===== config.mk =====
export PLATFORM = asap7
export DESIGN_NAME = fir_mac_sched
export DESIGN_NICKNAME = d
export VERILOG_FILES = /design/src/rtl/fir_mac_sched.sv
export SDC_FILE = /design/constraint.sdc
export NUM_CORES = 1
export LEC_CHECK = 0
export BUFFER_PORTS_ARGS = -buffer_cell BUFx2_ASAP7_75t_R
export CORE_ASPECT_RATIO = 0.7
export CORE_MARGIN = 1.2
export CORE_UTILIZATION = 45
export CORNER = TC
export CTS_BUF_LIST = BUFx8_ASAP7_75t_R
export DETAILED_ROUTE_END_ITERATION = 7
export PLACE_DENSITY = 0.61
export SETUP_SLACK_MARGIN = 40.0
export SLEW_MARGIN = 0
export SYNTH_ARGS = -nofsm -noshare
export SYNTH_HDL_FRONTEND = slang
export SYNTH_SLANG_ARGS = --single-unit

===== constraint.sdc =====
# times in ps, capacitances in fF
create_clock -name clk -period 738 [get_ports clk]
set_input_delay 36.9 -clock clk [delete_from_list [all_inputs] [get_ports clk]]
set_output_delay 36.9 -clock clk [all_outputs]
set_load 2 [all_outputs]

===== src/rtl/fir_mac_sched.sv =====
`default_nettype none
// ============================================================================
//  Module      : fir_mac_sched
//  Description : Time-multiplexed FIR controller. One external signed
//                multiplier is shared across all taps; each accepted sample
//                takes TAPS multiply-accumulate cycles, then the result is
//                offered on a valid/ready output port.
//  Revision    : 1.0 - initial release
// ============================================================================
module fir_mac_sched #(
    parameter int TAPS = 8,
    parameter int DW   = 9,
    parameter int CW   = 10,
    parameter int AW   = 24,
    localparam int TW  = (TAPS > 1) ? $clog2(TAPS) : 1
) (
    input  logic          clk,
    input  logic          rst,

    // sample input
    input  logic          in_valid,
    output logic          in_ready,
    input  logic [DW-1:0] in_data,

    // coefficient write port
    input  logic          coef_wr_en,
    input  logic [TW-1:0] coef_wr_addr,
    input  logic [CW-1:0] coef_wr_data,
    output logic          coef_wr_rdy,

    // shared external multiplier
    output logic [DW-1:0] mul_a,
    output logic [CW-1:0] mul_b,
    input  logic [AW-1:0] mul_p,

    // filter output
    output logic          out_valid,
    input  logic          out_ready,
    output logic [AW-1:0] out_data,

    output logic          busy
);

    // ------------------------------------------------------------------------
    // Constants
    // ------------------------------------------------------------------------
    // Index of the last tap; reaching it in MAC ends the pass.
    localparam logic [TW-1:0] C_LAST_TAP = TW'(TAPS - 1);
    // Tap count at address width + 1 so out-of-range addresses can be caught
    // even when TAPS is a power of two.
    localparam logic [TW:0]   C_TAPS     = (TW + 1)'(TAPS);

    // ------------------------------------------------------------------------
    // State encoding
    // ------------------------------------------------------------------------
    typedef enum logic [1:0] {
        ST_IDLE = 2'd0,
        ST_MAC  = 2'd1,
        ST_OUT  = 2'd2
    } state_t;

    state_t                state_q;
    logic signed [DW-1:0]  x_q [TAPS];      // sample delay line, x_q[0] newest
    logic signed [CW-1:0]  c_q [TAPS];      // coefficient bank
    logic        [AW-1:0]  acc_q;
    logic        [AW-1:0]  acc_d;
    logic        [TW-1:0]  idx_q;
    logic                  out_valid_q;
    logic        [AW-1:0]  out_data_q;

    logic                  coef_addr_ok;
    logic                  coef_wr_fire;
    logic                  in_fire;

    // ------------------------------------------------------------------------
    // Handshake and status decode
    // ------------------------------------------------------------------------
    // Samples are only taken in IDLE, so no result can ever be overwritten.
    assign in_ready     = (state_q == ST_IDLE);
    // The bank is read during MAC; freezing it there keeps a pass coherent.
    assign coef_wr_rdy  = (state_q != ST_MAC);
    assign busy         = (state_q != ST_IDLE);

    assign in_fire      = in_valid & in_ready;
    assign coef_addr_ok = ({1'b0, coef_wr_addr} < C_TAPS);
    assign coef_wr_fire = coef_wr_en & coef_wr_rdy & coef_addr_ok;

    // Multiplier operands come straight from the registers at the current
    // tap so the product arrives in the same cycle; held at zero otherwise.
    assign mul_a = (state_q == ST_MAC) ? x_q[idx_q] : '0;
    assign mul_b = (state_q == ST_MAC) ? c_q[idx_q] : '0;

    // The multiplier hands back a sign-extended product, so a plain modulo
    // 2^AW add gives correct two's-complement accumulation.
    assign acc_d = acc_q + mul_p;

    assign out_valid = out_valid_q;
    assign out_data  = out_data_q;

    // ------------------------------------------------------------------------
    // Control FSM with datapath registers (delay line, coefficients, acc)
    // ------------------------------------------------------------------------
    always_ff @(posedge clk or posedge rst) begin
        if (rst) begin
            state_q     <= ST_IDLE;
            acc_q       <= '0;
            idx_q       <= '0;
            out_valid_q <= 1'b0;
            out_data_q  <= '0;
            for (int k = 0; k < TAPS; k++) begin
                x_q[k] <= '0;
                c_q[k] <= '0;
            end
        end else begin
            // Coefficient updates are independent of the sample flow; a write
            // coinciding with sample acceptance is visible to that pass.
            if (coef_wr_fire) begin
                c_q[coef_wr_addr] <= coef_wr_data;
            end

            case (state_q)
                ST_IDLE: begin
                    if (in_fire) begin
                        x_q[0] <= in_data;
                        for (int k = 1; k < TAPS; k++) begin
                            x_q[k] <= x_q[k-1];
                        end
                        acc_q   <= '0;
                        idx_q   <= '0;
                        state_q <= ST_MAC;
                    end
                end

                ST_MAC: begin
                    acc_q <= acc_d;
                    if (idx_q == C_LAST_TAP) begin
                        // Final product folded straight into the output
                        // register so the result is ready on entry to OUT.
                        idx_q       <= '0;
                        out_data_q  <= acc_d;
                        out_valid_q <= 1'b1;
                        state_q     <= ST_OUT;
                    end else begin
                        idx_q <= idx_q + 1'b1;
                    end
                end

                ST_OUT: begin
                    if (out_ready) begin
                        out_valid_q <= 1'b0;
                        state_q     <= ST_IDLE;
                    end
                end

                default: begin
                    state_q     <= ST_IDLE;
                    out_valid_q <= 1'b0;
                end
            endcase
        end
    end

endmodule
`default_nettype wire


==> results of run 1 <==
==> final cells by class <==
class,count,share of cell area [%]
clock buffer,34,2.913
clock inverter,14,0.3285
inverter,149,3.249
multi-input combinational,871,43.89
sequential,206,38.25
tap,122,1.742
tie,206,4.413
timing repair buffer,141,5.213
==> flip-flops by register name (all words and copies together) (netlist names) <==
register,cells
c_q,80
x_q,72
acc_q,24
out_data,24
idx_q,3
state_q,2
out_valid,1
==> where the power goes <==
part / internal (mW) / switching [mW] / total, mW
sequential: 0.566 / 0.125 / 0.691
combinational: 0.603 / 0.554 / 1.16
clock: 0.159 / 0.124 / 0.282
total: 1.33 / 0.803 / 2.13
==> through the flow <==
step           worst slack [ps]  area (um2)  std cells  hold slack (ps)
3_3_place_gp              322.4       195.0       1660            60.82
5_1_grt                   223.3       204.2       1743            2.810
4_1_cts                   241.8       204.2       1743           0.3266
6_report                  246.9       204.2       1743            4.928
3_5_place_dp              324.3       195.0       1660            62.65
2_1_floorplan             136.0       189.2       1512            46.14
==> metal layers <==
metal	wire, um	up-vias	GRT usage, %
M1	-	4725	-
M2	1659	7322	23.84
M5	141	2	1.902
M7	0	-	0
M3	1695	628	16.57
M6	0	0	0
M4	338	133	2.184
==> Yosys cell counts (5+ instances only) <==
master and n:
NAND2x1 250, OA21x2 177, OR2x2 7, AO21x1 48
OR3x1 48, AO22x1 5, XOR2x2 7, NOR2x1 13
AO221x1 7, DFFASRHQNx1 206, NAND3x1 6, INVx1 144
OA211x2 94, INVx2 5, AOI21x1 5, OAI22x1 7
OAI21x1 18, MAJx2 6, OR4x1 9, BUFx2 78
AND3x1 42, AND2x2 53, XNOR2x1 9, XNOR2x2 38
==> worst register-to-register path: stages, from the launching register on <==
cell	delay, ps
DFFASRHQNx1	90
AND2x2	42
BUFx3	60
OR3x1	49
OR3x1	93
NAND2x1	39
OA21x2	27
==> worst max path at each step <==
stage | start | end | cells past startpoint
after floorplan | rst | acc_q[0] | 1
after global placement | state_q[0] | c_q[75] | 7
after detailed placement | state_q[0] | c_q[70] | 7
after CTS | idx_q[1] | mul_b[4] | 7
after global routing | idx_q[1] | mul_b[7] | 7
final | idx_q[1] | mul_b[4] | 7
==> cell families after synthesis <==
group | count (synthesis)
DFF | 206
other | 1
xor gates and xnor gates | 55
AOI/OAI and AO/OA | 377
and+or+nand+nor | 432
buffers and inverters | 229
adders and majority gates | 7
==> flow_summary.toml, run 1 <==
[final_layout]
multiInputGateArea_um2 = 89.62
final_cell_mix = "NAND2x1, DFFASRHQNx1, TIEHIx1"
antennaDiodeCount = 0
register_area_um2 = 78.09
final_common_cell = "NAND2x1"
area_delta_synth_final_pct = 13.26
finalNetCount = 1653
fin_util_pct = 51.94
drive_above_1_share_pct = 35.41
fill_cells = 2143

[clock_tree]
cts_max_level = 1
postCtsResizedCells = 0
cts_setup_buffers = 0
hold_buffers = 35
cts.path.max_buffers = 3
cts_sinks = 206
numCtsBuffers = 26
root_buffer = "BUFx8"
cts.clk_slew.worst_paths_ps = 15
cts_tree = "done"
clock_latency_ps = 84

[synth]
synth-simple-area-share_pct = 21.31
synth-compound-area-share_pct = 22.88
yosys.area_share.xor_xnor_pct = 4.974
yosys.area_share.adder_pct = 0.5500
syn_avg_cell_area_um2 = 0.1379
synth_top_cell_by_area = "DFFASRHQNx1"
synth_area_um2 = 180.3
yosys.cell_types.count = 38
syn_inst = 1307
synth-async-reset-ratio_pct = 100.0
ys_warn_count = 1
synth_flop_cell = "DFFASRHQNx1"
yosysSeqAreaShare_pct = 43.32
synth_area_leaders = "DFFASRHQNx1, NAND2x1, OA21x2"
synth.top_cell.area_share_pct = 43.32
ys_ff_latch = 206
synth_comb_area_leader = "compound AO/OA/AOI/OAI gates"

[critical_path]
rr_endpoint = "c_q[70]"
critical_path.cell_chain = "BUFx3 -> INVx1 -> BUFx3 -> OA211x2 -> OR3x1 -> AND3x1 -> BUFx2"
path_buf_inv = 4
cp_slowest_cell = "DFFASRHQNx1"
cp-end-kind = "output port"
reg2reg_depth = 6
rrSetupSlack_ps = 320
crit_path_frequent_cell = "BUFx3"
cp.arrival_ps = 454
slowest_delay_ps = 104
worstSetupPathType = "reg -> out"
cp_top_family = "buffers and inverters"
timing.rr.start = "state_q[1]"
cp-start-kind = "flip-flop"
cp_max_fo = 38
crit_required_ps = 701

[sta]
rsz0062_at_grt = "no"
final_max_slew_viol_count = 0
min_period_ps = 491.1
setup_viol = 0
hold_viol = 0
relSlewSlack_pct = 11.33
worst_pin_slew_ps = 283.7
tns_ps = 0
fmax_mhz = 2036
fin_crit_sh_pct = 66.55
fin_worst_skew_ps = 5.226

[route]
vias = 12810
drc = 0
antenna_left = 0
drt-total-wl_mm = 3.836
routedWlPerCell_um = 2.201
dr.pass1.iters = 4
via_per_inst = 7.349
drtIter0Drc = 343

[floorplanning]
die_h_um = 19.15
design.die.area_um2 = 503.9
core_area_um2 = 393.1
io_pins = 98
start_util_pct = 45.86
rows = 61
die_x_um = 26.32

[grt]
grt_max_degree = 159
grt_pass1_vias = 11289
grtUsageTotal_pct = 9.029
grt_overflow = 0
grt_pass1_wl_mm = 6.012

[worst_hold_path]
min_path_cells = 3
hp-start = "mul_p[1]"
whs_endpoint = "acc_q[1]"
min_path_type = "in -> reg"

[pwr]
finalPower_mw = 2.130
p_leak_nw = 138.6
power_density_mw_per_mm2 = 10430
ir_worst_vdd_mv = 4.291

[placement]
gp_congestion = 0.5549
dp_hpwl_mm = 2.465
numPortBuffers = 97

[status]
status = "finished clean"

[run]
maxCapViolCount = 0
Power figures use the tool's default switching activity.
==> run 2: changes to the inputs <==
clock period = 510 ps   (was 738 ps; I/O delays follow)
==> flow_summary.toml, run 2 (same netlist as run 1, synthesis figures left out) <==
[status]
status = "finished clean"

[pwr]
power_frac_comb_pct = 54.3
p_leak_nw = 142.5
ir_worst_vdd_mv = 6.346
seq_power_share_pct = 32.3
power_density_mw_per_mm2 = 14990
finalPower_mw = 3.109
p_int_mw = 1.942
clkPwrFrac_pct = 13.5
netSwitchingFraction_pct = 37.53
switchingPower_mw = 1.167

[grt]
grt_overflow = 0
grt_pass1_wl_mm = 5.987
grt_max_degree = 93
grtUsageTotal_pct = 9.024
grt_pass1_vias = 11380

[final_layout]
largest_reg_flops = 80
finalNetCount = 1690
multiInputGateArea_um2 = 89.62
fin_util_pct = 52.76
register_area_um2 = 78.09
final_common_cell = "NAND2x1"
drive_above_1_share_pct = 37.21
finalNonFillerCells = 1780
antennaDiodeCount = 0
top_regs = "c_q: 80 flops, x_q: 72 flops"
area_delta_synth_final_pct = 15.05
fill_cells = 2116
top_register = "c_q"
final_cell_mix = "NAND2x1, DFFASRHQNx1, TIEHIx1"

[clock_tree]
cts.clk_slew.worst_paths_ps = 15
cts_max_level = 1
cts_sinks = 206
root_buffer = "BUFx8"
postCtsResizedCells = 0
clock_latency_ps = 85
cts.path.max_buffers = 3
numCtsBuffers = 26
cts_tree = "done"

[sta]
relSlewSlack_pct = 36.03
min_period_ps = 433.9
fin_worst_skew_ps = 5.667
hold_viol = 0
final_max_slew_viol_count = 0
fmax_mhz = 2305
fin_crit_sh_pct = 85.07
tns_ps = 0
worst_pin_slew_ps = 204.7
rsz0062_at_grt = "no"
setup_viol = 0

[route]
via_per_inst = 7.203
drt-total-wl_mm = 3.811
drc = 0
antenna_left = 0
drtIter0Drc = 317
dr.pass1.iters = 4
routedWlPerCell_um = 2.141
vias = 12821

[critical_path]
path_buf_inv = 3
worstSetupPathType = "reg -> reg"
cp.arrival_ps = 498
slowest_delay_ps = 102
cp-start-kind = "flip-flop"
cp-end-kind = "flip-flop"
critical_path.cell_chain = "INVx1 -> AND2x2 -> INVx1 -> BUFx3 -> NOR2x1 -> NAND2x1 -> OA21x2"
crit_required_ps = 574
cp_top_family = "simple AND/OR/NAND/NOR gates"
cp_slowest_cell = "NOR2x1"
cp_max_fo = 30
crit_path_frequent_cell = "INVx1"

[placement]
dp.cells = 1666
dp_hpwl_mm = 2.431
numPortBuffers = 97
gp_congestion = 0.5473

[floorplanning]
die_x_um = 26.32
start_util_pct = 45.86
design.die.area_um2 = 503.9
rows = 61
core_area_um2 = 393.1
io_pins = 98
die_h_um = 19.15

[run]
maxCapViolCount = 0

[worst_hold_path]
min_path_type = "in -> reg"
-- run 2: final cells by class --
cell class	instances	share of cell area, %
tap	122	1.715
tie	206	4.344
sequential	206	37.65
multi-input combinational	871	43.21
timing repair buffer	178	6.559
clock inverter	13	0.3585
clock buffer	35	2.953
inverter	149	3.206
-- run 2: tightest hold or removal path, delay by kind of cell --
family | cells | cell delay [ps]
compound gates | 2 | 30
xor+xnor | 1 | 28
buf+inv | 1 | 20
-- run 2: worst paths after layout --
| check | startpoint | to | slack [ps] | cells after the start |
|---|---|---|---|---|
| max in group asynchronous | rst | x_q[36] | 419 | 5 |
| min in group asynchronous | rst | acc_q[17] | 15 | 5 |
| max | state_q[0] | out_data[8] | 76 | 7 |
| min | mul_p[2] | acc_q[2] | 6 | 4 |
| min reg2reg | acc_q[1] | acc_q[1] | 64 | 1 |
| max reg2reg | state_q[0] | out_data[8] | 76 | 7 |
-- run 2: what timing repair did --
action                    4_1_cts  5_1_grt
hold endpoints to repair      138        0
hold buffers                   66        0
setup buffers                   0        0
-- run 2: metal layers --
layer	global-route usage (%)	wire length, um	up-vias
M4	1.731	317	122
M1	-	-	4800
M3	17.29	1740	643
M6	0	0	0
M5	1.911	132	0
M7	0	0	-
M2	23.36	1621	7256
-- run 2: power groups by stage --
| stage | combinational, mW | clock [mW] | sequential, mW |
|---|---|---|---|
| after floorplan | 1.46 | 0 | 0.986 |
| after global placement | 1.66 | 0 | 1.01 |
| after detailed placement | 1.67 | 0 | 1.01 |
| after CTS | 1.69 | 0.425 | 1.00 |
| after global routing | 1.78 | 0.443 | 1.02 |
| final | 1.69 | 0.419 | 1.00 |
-- run 2: stage by stage --
step,hold slack [ps],instance area (um2),setup WS [ps]
after floorplan,34.74,189.2,134.9
after global placement,43.63,195.7,88.41
after detailed placement,43.08,195.7,86.87
after CTS,1.542,207.4,81.15
after global routing,0.6601,207.4,54.89
final,5.544,207.4,76.13
==> run 3: changes to the inputs <==
CORE_MARGIN = 1.5   (was 1.2)
SKIP_CTS_REPAIR_TIMING = 1   (was default)
==> flow_summary.toml, run 3 (same netlist as run 1, synthesis figures left out) <==
[sta]
setup_viol = 0
hold_viol = 0
fin_worst_skew_ps = 6.030
rsz0062_at_grt = "no"
fin_crit_sh_pct = 85.05
worst_pin_slew_ps = 274.8
min_period_ps = 433.8
fmax_mhz = 2305
worst_slack_ps = 76.24
tns_ps = 0
relSlewSlack_pct = 14.13
final_max_slew_viol_count = 0

[final_layout]
final_common_cell = "NAND2x1"
finalNetCount = 1690
drive_above_1_share_pct = 37.18
top_register = "c_q"
top_regs = "c_q: 80 flops, x_q: 72 flops"
area_delta_synth_final_pct = 15.37
fin_util_pct = 52.90
final_cell_mix = "NAND2x1, DFFASRHQNx1, TIEHIx1"
largest_reg_flops = 80
antennaDiodeCount = 0
fill_cells = 2110

[route]
drc = 0
wl_m4_um = 289
vias = 12944
routedWlPerCell_um = 2.155
wl_m2_mm = 1.679
antenna_left = 0
dr.pass1.iters = 4
wl_m3_mm = 1.731
drtIter0Drc = 298
via_per_inst = 7.276
drt-total-wl_mm = 3.834

[clock_tree]
root_buffer = "BUFx8"
cts_sinks = 206
cts_max_level = 1
numCtsBuffers = 26
cts_tree = "done"
clock_latency_ps = 85
cts.clk_slew.worst_paths_ps = 16
cts.path.max_buffers = 3

[critical_path]
crit_required_ps = 485
cp-end-kind = "output port"
cp.arrival_ps = 408
reg2reg_depth = 12
cp-start-kind = "flip-flop"
worstSetupPathType = "reg -> out"
cp_max_fo = 65

[grt]
grt_max_degree = 93
grtUsageTotal_pct = 8.452
grt_pass1_vias = 11097
grt_overflow = 0
grt_pass1_wl_mm = 5.955

[floorplanning]
start_util_pct = 45.86
io_pins = 98
die_x_um = 26.92
rows = 61
core_area_um2 = 393.1
design.die.area_um2 = 531.6
die_h_um = 19.75

[worst_hold_path]
min_path_cells = 5
min_path_type = "in -> reg"

[placement]
gp_congestion = 0.5506
pre_cts_ws_ps = 106.1
dp_hpwl_mm = 2.468
numPortBuffers = 97

[pwr]
switchingPower_mw = 1.172
netSwitchingFraction_pct = 37.49
power_frac_comb_pct = 54.3
ir_worst_vdd_mv = 6.266
seq_power_share_pct = 31.8
finalPower_mw = 3.127
p_leak_nw = 142.7
power_density_mw_per_mm2 = 15040
clkPwrFrac_pct = 13.9
p_int_mw = 1.955

[run]
maxCapViolCount = 0

[status]
status = "finished clean"
run 3: worst max-delay path: stages (launching register included):
cell         delay (ps)
DFFASRHQNx1          67
BUFx3                78
NAND2x1              18
OA211x2              45
OR3x1                31
AND3x1               18
BUFx2                22
run 3: final timing paths:
| kind | start | to | slack [ps] |
|---|---|---|---|
| min in group asynchronous | rst | acc_q[19] | 15 |
| max in group asynchronous | rst | c_q[43] | 348 |
| min reg2reg | acc_q[1] | acc_q[1] | 61 |
| max reg2reg | acc_q[0] | acc_q[18] | 97 |
| min | mul_p[20] | acc_q[20] | 4 |
| max | idx_q[0] | mul_a[4] | 76 |
run 3: area by class of cell:
cell class	instances	area (um2)	share of cell area (%)
tie cells	206	9.010	4.333
inverters	149	6.648	3.197
well taps	122	3.558	1.711
multi-input cells	871	89.62	43.09
clock inverters	10	1.094	0.5258
repair buffers	178	13.47	6.478
clock buffers	37	6.474	3.113
flip-flops and latches	206	78.09	37.55
run 3: per-layer routing:
| metal | vias up | GRT usage, % | share of wire [%] |
|---|---|---|---|
| M7 | - | 0 | 0 |
| M6 | 0 | 0 | 0 |
| M5 | 0 | 1.697 | 3.5 |
| M4 | 116 | 1.897 | 7.5 |
| M3 | 592 | 15.83 | 45 |
| M2 | 7439 | 22.06 | 44 |
| M1 | 4797 | - | - |
run 3: per-stage QoR:
step	hold slack, ps	instance area [um2]	cells
final	3.825	208.0	1779
after detailed placement	52.89	195.5	1665
after global placement	52.76	195.5	1665
after global routing	1.107	208.0	1779
after CTS	-40.90	203.1	1712
after floorplan	34.74	189.2	1512
run 3: power groups by stage:
stage	Combinational [mW]	Clock (mW)	Sequential [mW]
3_5_place_dp	1.68	0	1.01
2_1_floorplan	1.46	0	0.986
6_report	1.70	0.433	0.995
3_3_place_gp	1.67	0	1.01
4_1_cts	1.68	0.440	0.996
5_1_grt	1.78	0.458	1.01
